File: src/rtl/bidir_line_ctrl_if.sv
// Host-side interface of the half-duplex line controller.
//   master : host side (drives tx_valid/tx_data/expect_reply, observes status/replies)
//   slave  : controller side
// Signals:
//   tx_valid, tx_data, expect_reply : word offered by the host
//   tx_ready                        : controller accepts a word this cycle
//   rx_valid, rx_data               : received word and its one-cycle strobe
//   rx_err, rx_timeout              : one-cycle error / no-reply strobes
//   busy                            : controller not idle
interface bidir_line_ctrl_if #(
    parameter int unsigned DATA_WIDTH = 8
);
    logic                  tx_valid;
    logic [DATA_WIDTH-1:0] tx_data;
    logic                  expect_reply;
    logic                  tx_ready;
    logic                  rx_valid;
    logic [DATA_WIDTH-1:0] rx_data;
    logic                  rx_err;
    logic                  rx_timeout;
    logic                  busy;

    modport master (
        output tx_valid, tx_data, expect_reply,
        input  tx_ready, rx_valid, rx_data, rx_err, rx_timeout, busy
    );

    modport slave (
        input  tx_valid, tx_data, expect_reply,
        output tx_ready, rx_valid, rx_data, rx_err, rx_timeout, busy
    );
endinterface

File: src/rtl/bidir_line_ctrl.sv
// Half-duplex single-wire link controller sitting in front of one tristate buffer.
// Serialises host words (start 0, data MSB first, stop 1), keeps guard gaps around every
// drive period, and optionally waits for and deserialises a reply from the peer.
// Ports:
//   clk, rst_n    : clock (rising edge), asynchronous active-low reset
//   host          : host handshake / status interface (slave side)
//   line_drive_en : buffer drive enable (registered, only ever 1 in TX)
//   line_data_out : buffer drive value (registered, 1 when not driving)
//   line_data_in  : sampled line value (idle level 1 via external pull-up)
module bidir_line_ctrl #(
    parameter int unsigned DATA_WIDTH   = 8,
    parameter int unsigned GUARD_CYCLES = 2,
    parameter int unsigned BIT_CYCLES   = 1,
    parameter int unsigned RX_TIMEOUT   = 64
) (
    input  logic                clk,
    input  logic                rst_n,
    bidir_line_ctrl_if.slave    host,
    output logic                line_drive_en,
    output logic                line_data_out,
    input  logic                line_data_in
);

    localparam int unsigned FRAME_W  = DATA_WIDTH + 2;
    // Down-count from the start-bit cycle to the middle of the first data bit.
    localparam int unsigned RX_FIRST = BIT_CYCLES + BIT_CYCLES / 2 - 1;
    localparam int unsigned MAX_AB   = (GUARD_CYCLES > RX_TIMEOUT) ? GUARD_CYCLES : RX_TIMEOUT;
    localparam int unsigned MAX_CD   = (RX_FIRST + 1 > BIT_CYCLES) ? RX_FIRST + 1 : BIT_CYCLES;
    localparam int unsigned CNT_MAX  = (MAX_AB > MAX_CD) ? MAX_AB : MAX_CD;
    localparam int unsigned CNT_W    = $clog2(CNT_MAX + 1);
    localparam int unsigned BIT_W    = $clog2(FRAME_W + 1);

    localparam logic [CNT_W-1:0] GUARD_LOAD   = CNT_W'(GUARD_CYCLES - 1);
    localparam logic [CNT_W-1:0] BIT_LOAD     = CNT_W'(BIT_CYCLES - 1);
    localparam logic [CNT_W-1:0] TIMEOUT_LOAD = CNT_W'(RX_TIMEOUT - 1);
    localparam logic [CNT_W-1:0] RXFIRST_LOAD = CNT_W'(RX_FIRST);
    localparam logic [BIT_W-1:0] TX_LAST_BIT  = BIT_W'(FRAME_W - 1);
    localparam logic [BIT_W-1:0] RX_STOP_BIT  = BIT_W'(DATA_WIDTH);

    typedef enum logic [2:0] {
        StIdle, StTurnOn, StTx, StTurnOff, StRxWait, StRx, StRxGuard
    } state_e;

    state_e                state_q, state_d;
    logic [CNT_W-1:0]      cnt_q, cnt_d;      // down-counter, reloaded on every state entry
    logic [BIT_W-1:0]      bit_q, bit_d;      // bit index within the current frame
    logic [FRAME_W-1:0]    shift_q, shift_d;  // TX frame out of the MSB, RX bits into the LSB
    logic                  reply_q, reply_d;
    logic [DATA_WIDTH-1:0] rx_data_q, rx_data_d;
    logic                  rx_valid_q, rx_valid_d;
    logic                  rx_err_q, rx_err_d;
    logic                  rx_timeout_q, rx_timeout_d;
    logic                  drive_en_q, data_out_q;
    logic                  tx_ready, accept;

    assign tx_ready = (state_q == StIdle) && line_data_in && rst_n;
    assign accept   = host.tx_valid && tx_ready;

    always_comb begin
        state_d      = state_q;
        cnt_d        = cnt_q;
        bit_d        = bit_q;
        shift_d      = shift_q;
        reply_d      = reply_q;
        rx_data_d    = rx_data_q;
        rx_valid_d   = 1'b0;
        rx_err_d     = 1'b0;
        rx_timeout_d = 1'b0;
        unique case (state_q)
            StIdle: begin
                // A falling line means the peer started a frame; it beats a pending word.
                if (!line_data_in) begin
                    state_d = StRx;
                    cnt_d   = RXFIRST_LOAD;
                    bit_d   = '0;
                end else if (accept) begin
                    state_d = StTurnOn;
                    cnt_d   = GUARD_LOAD;
                    shift_d = {1'b0, host.tx_data, 1'b1};
                    reply_d = host.expect_reply;
                end
            end
            StTurnOn: begin
                if (cnt_q == '0) begin
                    state_d = StTx;
                    cnt_d   = BIT_LOAD;
                    bit_d   = '0;
                end else begin
                    cnt_d = cnt_q - CNT_W'(1);
                end
            end
            StTx: begin
                if (cnt_q == '0) begin
                    if (bit_q == TX_LAST_BIT) begin
                        state_d = StTurnOff;
                        cnt_d   = GUARD_LOAD;
                    end else begin
                        cnt_d   = BIT_LOAD;
                        bit_d   = bit_q + BIT_W'(1);
                        shift_d = {shift_q[FRAME_W-2:0], 1'b1};
                    end
                end else begin
                    cnt_d = cnt_q - CNT_W'(1);
                end
            end
            StTurnOff: begin
                if (cnt_q == '0) begin
                    if (reply_q) begin
                        state_d = StRxWait;
                        cnt_d   = TIMEOUT_LOAD;
                    end else begin
                        state_d = StIdle;
                    end
                end else begin
                    cnt_d = cnt_q - CNT_W'(1);
                end
            end
            StRxWait: begin
                // Start bit takes priority over a timeout on the final counted cycle.
                if (!line_data_in) begin
                    state_d = StRx;
                    cnt_d   = RXFIRST_LOAD;
                    bit_d   = '0;
                end else if (cnt_q == '0) begin
                    state_d      = StIdle;
                    rx_timeout_d = 1'b1;
                end else begin
                    cnt_d = cnt_q - CNT_W'(1);
                end
            end
            StRx: begin
                if (cnt_q == '0) begin
                    if (bit_q == RX_STOP_BIT) begin
                        if (line_data_in) begin
                            rx_valid_d = 1'b1;
                            rx_data_d  = shift_q[DATA_WIDTH-1:0];
                        end else begin
                            rx_err_d = 1'b1;
                        end
                        state_d = StRxGuard;
                        cnt_d   = GUARD_LOAD;
                    end else begin
                        shift_d = {shift_q[FRAME_W-2:0], line_data_in};
                        bit_d   = bit_q + BIT_W'(1);
                        cnt_d   = BIT_LOAD;
                    end
                end else begin
                    cnt_d = cnt_q - CNT_W'(1);
                end
            end
            StRxGuard: begin
                if (cnt_q == '0) begin
                    state_d = StIdle;
                end else begin
                    cnt_d = cnt_q - CNT_W'(1);
                end
            end
            default: state_d = StIdle;
        endcase
    end

    always_ff @(posedge clk or negedge rst_n) begin
        if (!rst_n) begin
            state_q      <= StIdle;
            cnt_q        <= '0;
            bit_q        <= '0;
            shift_q      <= '0;
            reply_q      <= 1'b0;
            rx_data_q    <= '0;
            rx_valid_q   <= 1'b0;
            rx_err_q     <= 1'b0;
            rx_timeout_q <= 1'b0;
            drive_en_q   <= 1'b0;
            data_out_q   <= 1'b1;
        end else begin
            state_q      <= state_d;
            cnt_q        <= cnt_d;
            bit_q        <= bit_d;
            shift_q      <= shift_d;
            reply_q      <= reply_d;
            rx_data_q    <= rx_data_d;
            rx_valid_q   <= rx_valid_d;
            rx_err_q     <= rx_err_d;
            rx_timeout_q <= rx_timeout_d;
            // Line outputs follow the next state so they line up with state_q.
            drive_en_q   <= (state_d == StTx);
            data_out_q   <= (state_d == StTx) ? shift_d[FRAME_W-1] : 1'b1;
        end
    end

    assign host.tx_ready   = tx_ready;
    assign host.rx_valid   = rx_valid_q;
    assign host.rx_data    = rx_data_q;
    assign host.rx_err     = rx_err_q;
    assign host.rx_timeout = rx_timeout_q;
    assign host.busy       = (state_q != StIdle);
    assign line_drive_en   = drive_en_q;
    assign line_data_out   = data_out_q;

endmodule

File: src/flat_wrapper.sv
// flat-port wrapper written by rule: the top's interface ports become plain ports
module bidir_line_ctrl_flat 
#(
    parameter int unsigned DATA_WIDTH   = 8,
    parameter int unsigned GUARD_CYCLES = 2,
    parameter int unsigned BIT_CYCLES   = 1,
    parameter int unsigned RX_TIMEOUT   = 64
)
  (clk, rst_n, line_drive_en, line_data_out, line_data_in, host_tx_valid, host_tx_data, host_expect_reply, host_tx_ready, host_rx_valid, host_rx_data, host_rx_err, host_rx_timeout, host_busy);
  bidir_line_ctrl_if #(.DATA_WIDTH(DATA_WIDTH)) host_i ();
  input  logic clk;
  input  logic rst_n;
  output logic line_drive_en;
  output logic line_data_out;
  input  logic line_data_in;
  input wire logic [$bits(host_i.tx_valid)-1:0] host_tx_valid;
  input wire logic [$bits(host_i.tx_data)-1:0] host_tx_data;
  input wire logic [$bits(host_i.expect_reply)-1:0] host_expect_reply;
  output wire logic [$bits(host_i.tx_ready)-1:0] host_tx_ready;
  output wire logic [$bits(host_i.rx_valid)-1:0] host_rx_valid;
  output wire logic [$bits(host_i.rx_data)-1:0] host_rx_data;
  output wire logic [$bits(host_i.rx_err)-1:0] host_rx_err;
  output wire logic [$bits(host_i.rx_timeout)-1:0] host_rx_timeout;
  output wire logic [$bits(host_i.busy)-1:0] host_busy;
  assign host_i.tx_valid = host_tx_valid;
  assign host_i.tx_data = host_tx_data;
  assign host_i.expect_reply = host_expect_reply;
  assign host_tx_ready = host_i.tx_ready;
  assign host_rx_valid = host_i.rx_valid;
  assign host_rx_data = host_i.rx_data;
  assign host_rx_err = host_i.rx_err;
  assign host_rx_timeout = host_i.rx_timeout;
  assign host_busy = host_i.busy;
  bidir_line_ctrl #(.DATA_WIDTH(DATA_WIDTH), .GUARD_CYCLES(GUARD_CYCLES), .BIT_CYCLES(BIT_CYCLES), .RX_TIMEOUT(RX_TIMEOUT)) u_core (.clk(clk), .rst_n(rst_n), .host(host_i), .line_drive_en(line_drive_en), .line_data_out(line_data_out), .line_data_in(line_data_in));
endmodule
File: config.mk
export PLATFORM = asap7
export DESIGN_NAME = bidir_line_ctrl_flat
export DESIGN_NICKNAME = d
export VERILOG_FILES = /design/src/rtl/bidir_line_ctrl_if.sv /design/src/rtl/bidir_line_ctrl.sv /design/src/flat_wrapper.sv
export SDC_FILE = /design/constraint.sdc
export NUM_CORES = 1
export LEC_CHECK = 0
export BUFFER_PORTS_ARGS = -buffer_cell BUFx2_ASAP7_75t_R
export CAP_MARGIN = 30
export CELL_PAD_IN_SITES_DETAIL_PLACEMENT = 1
export CELL_PAD_IN_SITES_GLOBAL_PLACEMENT = 2
export CORE_ASPECT_RATIO = 1.2
export CORE_UTILIZATION = 43
export CORNER = WC
export CTS_CLUSTER_DIAMETER = 10
export DETAILED_ROUTE_END_ITERATION = 10
export PLACE_DENSITY = 0.9
export SLEW_MARGIN = 30
export SYNTH_ARGS = -nofsm -noshare
export SYNTH_HDL_FRONTEND = slang
export SYNTH_SLANG_ARGS = --single-unit
File: constraint.sdc
# times in ps, capacitances in fF
create_clock -name clk -period 850 [get_ports clk]
set_input_delay 42.5 -clock clk [delete_from_list [all_inputs] [get_ports clk]]
set_output_delay 42.5 -clock clk [all_outputs]
set_load 1 [all_outputs]
==> results of run 1 <==
==> worst paths after layout <==
kind	cells past startpoint	end	from	slack (ps)
worst max-delay path	6	u_core.host.rx_data[7]$_DFFE_PN0P_	u_core.cnt_q[0]$_DFFE_PN0P_	284
worst min-delay path	2	u_core.host.rx_valid$_DFF_PN0_	line_data_in	5
worst max register to register	6	u_core.host.rx_data[7]$_DFFE_PN0P_	u_core.cnt_q[0]$_DFFE_PN0P_	284
worst min register to register	1	u_core.cnt_q[4]$_DFFE_PN0P_	u_core.cnt_q[4]$_DFFE_PN0P_	86
max in group asynchronous	3	u_core.line_data_out$_DFF_PN1_	rst_n	707
min in group asynchronous	3	u_core.shift_q[1]$_DFFE_PN0P_	rst_n	29
==> worst max-delay path, stage by stage, from the launching register on <==
cell and delay [ps]:
DFFASRHQNx1 125, AND5x2 101, AND2x2 95, AND4x1 84, BUFx3 49, BUFx3 43, OA21x2 36
==> routing by layer <==
metal | vias up | routed length, um | track usage
M1 | 971 | - | -
M2 | 1401 | 259 | 0.1521
M3 | 95 | 425 | 0.1861
M4 | 18 | 40 | 0.01757
M5 | 0 | 15 | 0.01863
M6 | 0 | 0 | 0
M7 | - | 0 | 0
==> power by group through the flow <==
stage | registers [W] | clock network, W | logic, W
6_report | 0.0000662 | 0.0000259 | 0.000111
5_1_grt | 0.0000675 | 0.0000272 | 0.000117
4_1_cts | 0.0000664 | 0.0000262 | 0.000111
3_5_place_dp | 0.0000675 | 0 | 0.000111
3_3_place_gp | 0.0000672 | 0 | 0.000109
2_1_floorplan | 0.0000597 | 0 | 0.000114
==> stage by stage <==
| step | util | hold WS, ps | area [um2] | power (W) |
|---|---|---|---|---|
| after detailed placement | 0.4892 | 69.37 | 39.03 | 0.0001783 |
| after global placement | 0.4892 | 68.95 | 39.03 | 0.0001760 |
| after CTS | 0.5016 | 2.849 | 40.02 | 0.0002041 |
| after global routing | 0.5038 | 1.326 | 40.20 | 0.0002114 |
| after floorplan | - | -0.3424 | 36.64 | 0.0001736 |
| final | 0.5038 | 4.837 | 40.20 | 0.0002031 |
==> what timing repair did <==
item / 4_1_cts / 5_1_grt
hold buffers: 3 / 0
hold endpoints to repair: 15 / 0
setup buffers: 0 / 0
==> kinds of logic (layout without fill, tap and decap cells) <==
group	Yosys count	in the layout	synth area share
other	1	38	0.001249
buffers and inverters	60	82	0.1024
AO/OA/AOI/OAI	78	78	0.2585
flip-flops	38	38	0.4113
AND/OR/NAND/NOR	79	79	0.2265
==> Yosys cell counts, types with 2 or more instances <==
cell and number:
AND3x1 6, BUFx3 7, AND2x2 13, OA21x2 22, BUFx2 8, AO31x2 2
OA211x2 2, AND5x1 2, AO32x1 11, BUFx6f 2, AND4x1 7, AOI211x1 3
OR4x1 3, AND4x2 4, OAI22x1 2, OR3x1 7, OR2x2 6, AO21x1 20
AO22x1 3, NAND2x1 17, INVx1 42, NOR2x1 7, DFFASRHQNx1 38, AOI21x1 4
AO221x1 3
==> state kept, by name (all words and copies together) (netlist names) <==
register	cells
u_core.shift_q	10
u_core.host.rx_data	8
u_core.host.rx_timeout	1
u_core.line_drive_en	1
u_core.host.rx_valid	1
u_core.cnt_q	7
u_core.reply_q	1
u_core.bit_q	4
u_core.host.rx_err	1
u_core.line_data_out	1
u_core.state_q	3
==> final cells by class <==
type	count	area share
flip-flops and latches	38	0.3584
clock buffers	7	0.01922
repair buffers	33	0.06057
well taps	72	0.05223
inverters	42	0.04570
tie cells	38	0.04135
multi-input cells	157	0.4226
==> impl_metrics.ini, run 1 <==
[floorplanning]
die_h_um = 11.89
num_rows = 36
dieArea_um2 = 121.7
die-width_um = 10.24
core_area_um2 = 79.78
start_util = 0.4390
ioPinCount = 28

[synthesis]
synth_area_leaders = DFFASRHQNx1, OA21x2, INVx1
synth_ff_type = DFFASRHQNx1
synth_cell_type_count = 40
synth_warnings = 1
avgSynthCellArea_um2 = 0.1368
netlist_area_um2 = 35.02
synth_cells = 256
seq_area_frac_synth = 0.4113
yosysTopAreaCell = DFFASRHQNx1
ys_seq_elements = 38
synth_top_area_frac = 0.4113
synthArstFlopShare = 1.000

[grt]
grtUsageTotal = 0.07805
grt_max_degree = 25
grt_pass1_vias = 2443
grt_pass1_wl_um = 1169
overflow = 0

[place]
dp_hpwl_um = 566.4
placed_cells = 375
place_congestion = 0.5474
pre_cts_ws_ps = 283.2
numPortBuffers = 27

[sta]
worst_pin_slew_ps = 174.2
rsz0062_at_grt = no
slew_headroom = 0.4556
setup_viol = 0
fin_crit_sh = 0.6656
fmax_mhz = 1768
maxSlewViolCount = 0
setup_ws_ps = 284.3
setup_tns_ps = 0
fin_skew_ps = 9.476
hold_viol_final = 0
period_needed_ps = 565.7

[layout]
layout_commonest_cell = INVx1
n_antenna_cell = 0
layout.cells.non_filler = 387
layout.area.seq_um2 = 14.41
drive_above_1_share = 0.3111
area_growth_pct = 14.78
multi_input_area_um2 = 16.99
fillers = 579
nets = 328
most-common-layout-cells = INVx1, DFFASRHQNx1, TIEHIx1, BUFx2, OA21x2

[clock_tree]
clk_path_buf_depth = 2
cts_resized = 0
cts_max_level = 2
root_buffer = BUFx2
cts.sinks = 38
path_clk_slew_ps = 54
tritoncts = built
clock_latency_ps = 81
numCtsBuffers = 5

[critical_path]
crit_path_end_kind = flop
critPathLaunchType = flop
worstPathMaxFanout = 22
crit_required_ps = 902
crit_type = flop to flop
arrival_ps = 617

[power]
peakVddDrop_uv = 1326
internal_power_w = 0.0001181
power.density_cell_area_nw_per_um2 = 5052
swShare = 0.4167
p_clk_frac = 0.128
combPwrFrac = 0.546
leakagePower_nw = 385.2
seq_power_share = 0.326
power.switching_w = 0.00008461

[run_status]
outcome = completed

[hold_path]
hold_path.class = input port to flop

[routing]
drt_first_iter_violations = 54
post_drt_via_cell_ratio = 6.421
wl_per_cell_um = 1.912
vias = 2485
finalWirelength_um = 740
antenna_left = 0
post-route-drc-count = 0
drt_pass1_iterations = 3

[run]
maxCapViolations = 0
(Power assumes the default switching activity.)
==> run 2: changes to the inputs <==
--- a/config.mk
+++ b/config.mk
@@ -5,16 +5,17 @@
 export SDC_FILE = /design/constraint.sdc
 export NUM_CORES = 1
 export LEC_CHECK = 0
+export ABC_AREA = 1
 export BUFFER_PORTS_ARGS = -buffer_cell BUFx2_ASAP7_75t_R
 export CAP_MARGIN = 30
 export CELL_PAD_IN_SITES_DETAIL_PLACEMENT = 1
 export CELL_PAD_IN_SITES_GLOBAL_PLACEMENT = 2
 export CORE_ASPECT_RATIO = 1.2
-export CORE_UTILIZATION = 43
+export CORE_UTILIZATION = 36
 export CORNER = WC
 export CTS_CLUSTER_DIAMETER = 10
 export DETAILED_ROUTE_END_ITERATION = 10
-export PLACE_DENSITY = 0.9
+export PLACE_DENSITY = 0.81
 export SLEW_MARGIN = 30
 export SYNTH_ARGS = -nofsm -noshare
 export SYNTH_HDL_FRONTEND = slang
==> constraint.sdc (replaced) <==
# times in ps, capacitances in fF
create_clock -name clk -period 450 [get_ports clk]
set_input_delay 22.5 -clock clk [delete_from_list [all_inputs] [get_ports clk]]
set_output_delay 22.5 -clock clk [all_outputs]
set_load 1 [all_outputs]
==> run 2 against run 1 <==
  * Die area rose by 22%
  * Global-route usage is 1.4 points lower
  * Utilization shrank 4.4 points
  * Fmax rose by 30%
==> impl_metrics.ini, run 2 <==
[run_status]
outcome = completed

[layout]
regMostFlops = u_core.shift_q
drive_above_1_share = 0.3393
nets = 401
layout_commonest_cell = BUFx2
area_growth_pct = 25.93
n_antenna_cell = 0
most-common-layout-cells = BUFx2, INVx1, NAND2x1, DFFASRHQNx1, TIEHIx1
largest_register_ffs = 10

[floorplanning]
die_h_um = 13.16
die-width_um = 11.30
core_area_um2 = 102.2
dieArea_um2 = 148.6
start_util = 0.3653
ioPinCount = 28
num_rows = 41

[sta]
fin_skew_ps = 6.195
fmax_mhz = 2300
slew_headroom = 0.4516
setup_tns_ps = 0
hold_viol_final = 0
worst_pin_slew_ps = 175.5
maxSlewViolCount = 0
setup_viol = 0
rsz0062_at_grt = no
holdWs_ps = 13.93
fin_crit_sh = 0.9662
period_needed_ps = 434.8

[hold_path]
hold_path.class = input port to flop

[synthesis]
synth_area_leaders = DFFASRHQNx1, NAND2x1, NOR2x1
yosys-top-cells-count = INVx1, DFFASRHQNx1, NAND2x1, NOR2x1
synth_cells = 274
synth_ff_type = DFFASRHQNx1
seq_area_frac_synth = 0.3858
avgSynthCellArea_um2 = 0.1363
yosysTopAreaCell = DFFASRHQNx1
ys_seq_elements = 38
synth_top_area_frac = 0.3858
yosysMostFrequentCell = INVx1
synth_warnings = 1
synth_cell_type_count = 36
netlist_area_um2 = 37.34
synthArstFlopShare = 1.000

[power]
power.total_w = 0.0004655
leakagePower_nw = 474.5
p_clk_frac = 0.100
swShare = 0.4929
seq_power_share = 0.233
power.density_cell_area_nw_per_um2 = 9900
combPwrFrac = 0.666
internal_power_w = 0.0002356
peakVddDrop_uv = 2249
power.switching_w = 0.0002295

[routing]
antenna_left = 0
drt_pass1_iterations = 2
vias = 2621
wl_per_cell_um = 1.582
post-route-drc-count = 0
finalWirelength_um = 745
post_drt_via_cell_ratio = 5.565
drt_first_iter_violations = 62

[critical_path]
crit_path_end_kind = flop
crit_type = flop to flop
crit_required_ps = 504
arrival_ps = 489
critPathLaunchType = flop
worstPathMaxFanout = 3
ff2ff_setup_slack_ps = 15

[grt]
grt_pass1_wl_um = 1214
grtUsageTotal = 0.06393
overflow = 0
grt_max_degree = 38
grt_pass1_vias = 2699

[place]
numPortBuffers = 27
dp_hpwl_um = 567.2
place_congestion = 0.5223

[run]
maxCapViolations = 0

[clock_tree]
path_clk_slew_ps = 40
cts_max_level = 2
root_buffer = BUFx4
cts.sinks = 38
numCtsBuffers = 5
clock_latency_ps = 83
tritoncts = built
clk_path_buf_depth = 2
## run 2: timing repair
| item | 4_1_cts | 5_1_grt |
|---|---|---|
| setup endpoints to repair | 1 | 13 |
| resized for setup | 1 | 3 |
| hold buffers | 22 | 0 |
| setup buffers | 0 | 1 |
| hold endpoints to repair | 11 | 0 |
| cloned | 0 | 2 |
| pin swaps | 0 | 3 |
## run 2: area by class of cell
type	instances	area, um2
sequential	38	14.41
clock buffer	5	0.5103
tap	82	2.391
multi-input combinational	183	19.90
tie	38	1.662
inverter	47	2.158
fill	702	55.20
timing repair buffer	75	5.745
clock inverter	3	0.2479
## run 2: worst max-delay path, stage by stage, from the launching register on
cell         delay (ps)
DFFASRHQNx1         115
BUFx2                50
NAND3x1              39
BUFx2                43
OAI21x1              22
NAND2x1              27
NOR3x1               32
NAND2x1              34
NOR2x2               27
NAND2x2              16
## run 2: worst paths after layout
check,start,to,depth (start not counted)
max,u_core.cnt_q[0]$_DFFE_PN0P_,u_core.line_data_out$_DFF_PN1_,9
min,host_tx_data[0],u_core.shift_q[1]$_DFFE_PN0P_,5
max reg2reg,u_core.cnt_q[0]$_DFFE_PN0P_,u_core.line_data_out$_DFF_PN1_,9
min reg2reg,u_core.host.rx_data[5]$_DFFE_PN0P_,u_core.host.rx_data[5]$_DFFE_PN0P_,2
max in group asynchronous,rst_n,u_core.line_data_out$_DFF_PN1_,4
min in group asynchronous,rst_n,u_core.reply_q$_DFFE_PN0P_,4
## run 2: through the flow
stage               cell area, um2  utilization  worst slack (ps)  std cells
CTS                          46.61       0.4560             7.620        468
detailed placement           44.24       0.4327             9.883        438
global placement             44.24       0.4327             13.80        438
floorplan                    38.96            -            0.4947        311
finish                       47.02       0.4600             15.21        471
global route                 47.02       0.4600             3.035        471
## run 2: logic make-up (layout without fill, tap and decap cells)
kind of cell,Yosys count,count (layout),synth area share
compound gates,64,64,0.1960
xor+xnor,3,3,0.01289
buf+inv,54,130,0.08668
flops,38,38,0.3858
other cells,1,38,0.001171
simple gates,114,116,0.3175
## run 2: power by group through the flow
stage | clock (W) | combinational [W] | sequential [W]
after floorplan | 0 | 0.000253 | 0.000114
after global placement | 0 | 0.000298 | 0.000110
after detailed placement | 0 | 0.000299 | 0.000111
after CTS | 0.0000479 | 0.000303 | 0.000109
after global routing | 0.0000507 | 0.000327 | 0.000110
final | 0.0000467 | 0.000310 | 0.000109
## run 2: routing by layer
| metal | track usage | routed length (um) | share of wire | vias to the layer above |
|---|---|---|---|---|
| M1 | - | - | - | 1062 |
| M2 | 0.1341 | 280 | 0.38 | 1450 |
| M3 | 0.1349 | 389 | 0.52 | 87 |
| M4 | 0.01885 | 50 | 0.067 | 22 |
| M5 | 0.02357 | 24 | 0.032 | 0 |
| M6 | 0 | 0 | 0 | 0 |
| M7 | 0 | 0 | 0 | - |
==> run 3: changes to the inputs <==
--- a/config.mk
+++ b/config.mk
@@ -8,10 +8,8 @@
 export ABC_AREA = 1
 export BUFFER_PORTS_ARGS = -buffer_cell BUFx2_ASAP7_75t_R
 export CAP_MARGIN = 30
-export CELL_PAD_IN_SITES_DETAIL_PLACEMENT = 1
-export CELL_PAD_IN_SITES_GLOBAL_PLACEMENT = 2
 export CORE_ASPECT_RATIO = 1.2
-export CORE_UTILIZATION = 36
+export CORE_UTILIZATION = 54
 export CORNER = WC
 export CTS_CLUSTER_DIAMETER = 10
 export DETAILED_ROUTE_END_ITERATION = 10
==> run 3 against run 2 <==
  * Highest routed layer unchanged
  * Clock power down 15%
  * Cell count is 2.5% lower
  * Register-to-register slack worse by 6 ps
  * Routed wire length shrank 4.8%
  * Critical endpoint is now u_core.shift_q[3]$_DFFE_PN0P_
  * Non-clock buffer count increased by 4
==> impl_metrics.ini, run 3 (synthesis results as in run 2) <==
[sta]
holdWs_ps = 9.526
fmax_mhz = 2271
maxSlewViolCount = 0
hold_viol_final = 0
period_needed_ps = 440.4
worst_pin_slew_ps = 200.6
rsz0062_at_grt = yes
slew_headroom = 0.3730
fin_crit_sh = 0.9787
setup_viol = 0
fin_skew_ps = 8.442

[routing]
vias = 2760
dr_wl_m4_um = 61
finalWirelength_um = 709
antenna_left = 0
drt-m2-wl_um = 231
post_drt_via_cell_ratio = 6.013
post-route-drc-count = 0
wl_m3_um = 395
wl_per_cell_um = 1.545
drt_first_iter_violations = 25
drt_pass1_iterations = 4

[grt]
grt_max_degree = 29
grt_pass1_wl_um = 1157
overflow = 0
grtUsageTotal = 0.08499
grt_pass1_vias = 2669

[clock_tree]
cts.sinks = 38
clk_path_buf_depth = 2
cts_max_level = 2
root_buffer = BUFx2
numCtsBuffers = 5
tritoncts = built
path_clk_slew_ps = 60
clock_latency_ps = 81

[floorplanning]
die-width_um = 9.590
core_area_um2 = 67.36
num_rows = 33
start_util = 0.5543
die_h_um = 11.11
dieArea_um2 = 106.5
ioPinCount = 28

[hold_path]
hold_end = u_core.state_q[0]$_DFF_PN0_
whs_path_depth = 4
hold_path.class = input port to flop
hp-start = host_tx_valid

[critical_path]
path_buf_inv = 1
crit_required_ps = 503
slowest_stage = DFFASRHQNx1
arrival_ps = 494
critPathLaunchType = flop
reg2regPathDepth = 9
max_stage_delay_ps = 122
crit_path_end_kind = flop
worstPathMaxFanout = 4
timing.rr.end = u_core.shift_q[3]$_DFFE_PN0P_
path_cells = NAND2x1 -> NOR2x2 -> BUFx3 -> AOI21x1 -> AOI21x1 -> AND2x2 -> NAND2x1 -> NAND2x1 -> NAND2x1
crit_family = simple AND/OR/NAND/NOR gates
timing.rr.start = u_core.cnt_q[3]$_DFFE_PN0P_
ff2ff_setup_slack_ps = 10
crit_path_frequent_cell = NAND2x1
crit_type = flop to flop

[layout]
largest_register_ffs = 10
layout_commonest_cell = BUFx2
drive_above_1_share = 0.3511
layout.cells.non_filler = 459
n_antenna_cell = 0
area_growth_pct = 25.23
nets = 405
regMostFlops = u_core.shift_q
most-common-layout-cells = BUFx2, INVx1, DFFASRHQNx1, TIEHIx1, NAND2x1
fin_util = 0.6942

[power]
leakagePower_nw = 474.4
power.switching_w = 0.0002335
combPwrFrac = 0.679
peakVddDrop_uv = 2814
seq_power_share = 0.236
p_clk_frac = 0.085
internal_power_w = 0.0002324
swShare = 0.5006
power.density_cell_area_nw_per_um2 = 9973

[run]
maxCapViolations = 0

[place]
place_congestion = 0.5294
numPortBuffers = 27
dp_hpwl_um = 534.3
placed_cells = 418

[run_status]
outcome = completed
==> run 3: cell count changes in the layout (fill, tap and decap cells not counted), sizes merged <==
cell,before,now
BUF,80,84
==> run 3: through the flow <==
stage | setup TNS [ps] | total power (W) | cell area (um2) | worst slack, ps
floorplan | 0 | 0.0003669 | 38.96 | 0.4947
global placement | 0 | 0.0004014 | 43.45 | 0.6236
detailed placement | -0.8855 | 0.0004050 | 43.45 | -0.8855
CTS | 0 | 0.0004529 | 46.00 | 1.479
global route | -17.96 | 0.0004822 | 46.76 | -5.957
finish | 0 | 0.0004663 | 46.76 | 9.586
==> run 3: metal layers <==
| layer | GRT usage | part of all wire |
|---|---|---|
| M2 | 0.1725 | 0.33 |
| M4 | 0.02334 | 0.086 |
| M5 | 0.02345 | 0.030 |
| M3 | 0.1912 | 0.56 |
| M7 | 0 | 0 |
| M6 | 0 | 0 |
==> run 3: worst max path at each step <==
stage,start,endpoint,slack (ps),depth (start not counted)
floorplan,u_core.cnt_q[1]$_DFFE_PN0P_,u_core.line_data_out$_DFF_PN1_,0.5,9
global placement,u_core.state_q[1]$_DFF_PN0_,u_core.line_data_out$_DFF_PN1_,0.6,9
detailed placement,u_core.state_q[1]$_DFF_PN0_,u_core.line_data_out$_DFF_PN1_,-0.9,9
CTS,u_core.state_q[1]$_DFF_PN0_,host_tx_ready,1,5
global route,u_core.state_q[1]$_DFF_PN0_,u_core.shift_q[0]$_DFFE_PN0P_,-6,9
finish,u_core.cnt_q[3]$_DFFE_PN0P_,u_core.shift_q[3]$_DFFE_PN0P_,10,9
==> run 3: what timing repair did <==
item / in CTS / in global routing
cloned: 2 / 0
pin swaps: 2 / 4
hold buffers: 22 / 0
gates resized for setup: 1 / 6
setup endpoints to repair: 6 / 29
endpoints found under the hold margin: 20 / 0
setup buffers: 2 / 7
==> run 3: cell type report <==
type,instances,area (um2)
fillers,323,20.60
tie cells,38,1.662
flip-flops and latches,38,14.41
multi-input cells,183,20.02
inverters,47,2.158
clock inverters,3,0.2479
well taps,66,1.925
repair buffers,79,5.978
clock buffers,5,0.3645
==> run 3: tightest hold or removal path, cell delays in order <==
cell	delay, ps
BUFx2	31
AND3x2	34
OAI21x1	22
NAND2x2	14
==> run 3: power groups by stage <==
stage               registers [W]  logic [W]  clock network, W
finish                   0.000110   0.000316         0.0000398
global route             0.000111   0.000329         0.0000419
detailed placement       0.000112   0.000293                 0
global placement         0.000112   0.000290                 0
floorplan                0.000114   0.000253                 0
CTS                      0.000110   0.000303         0.0000401
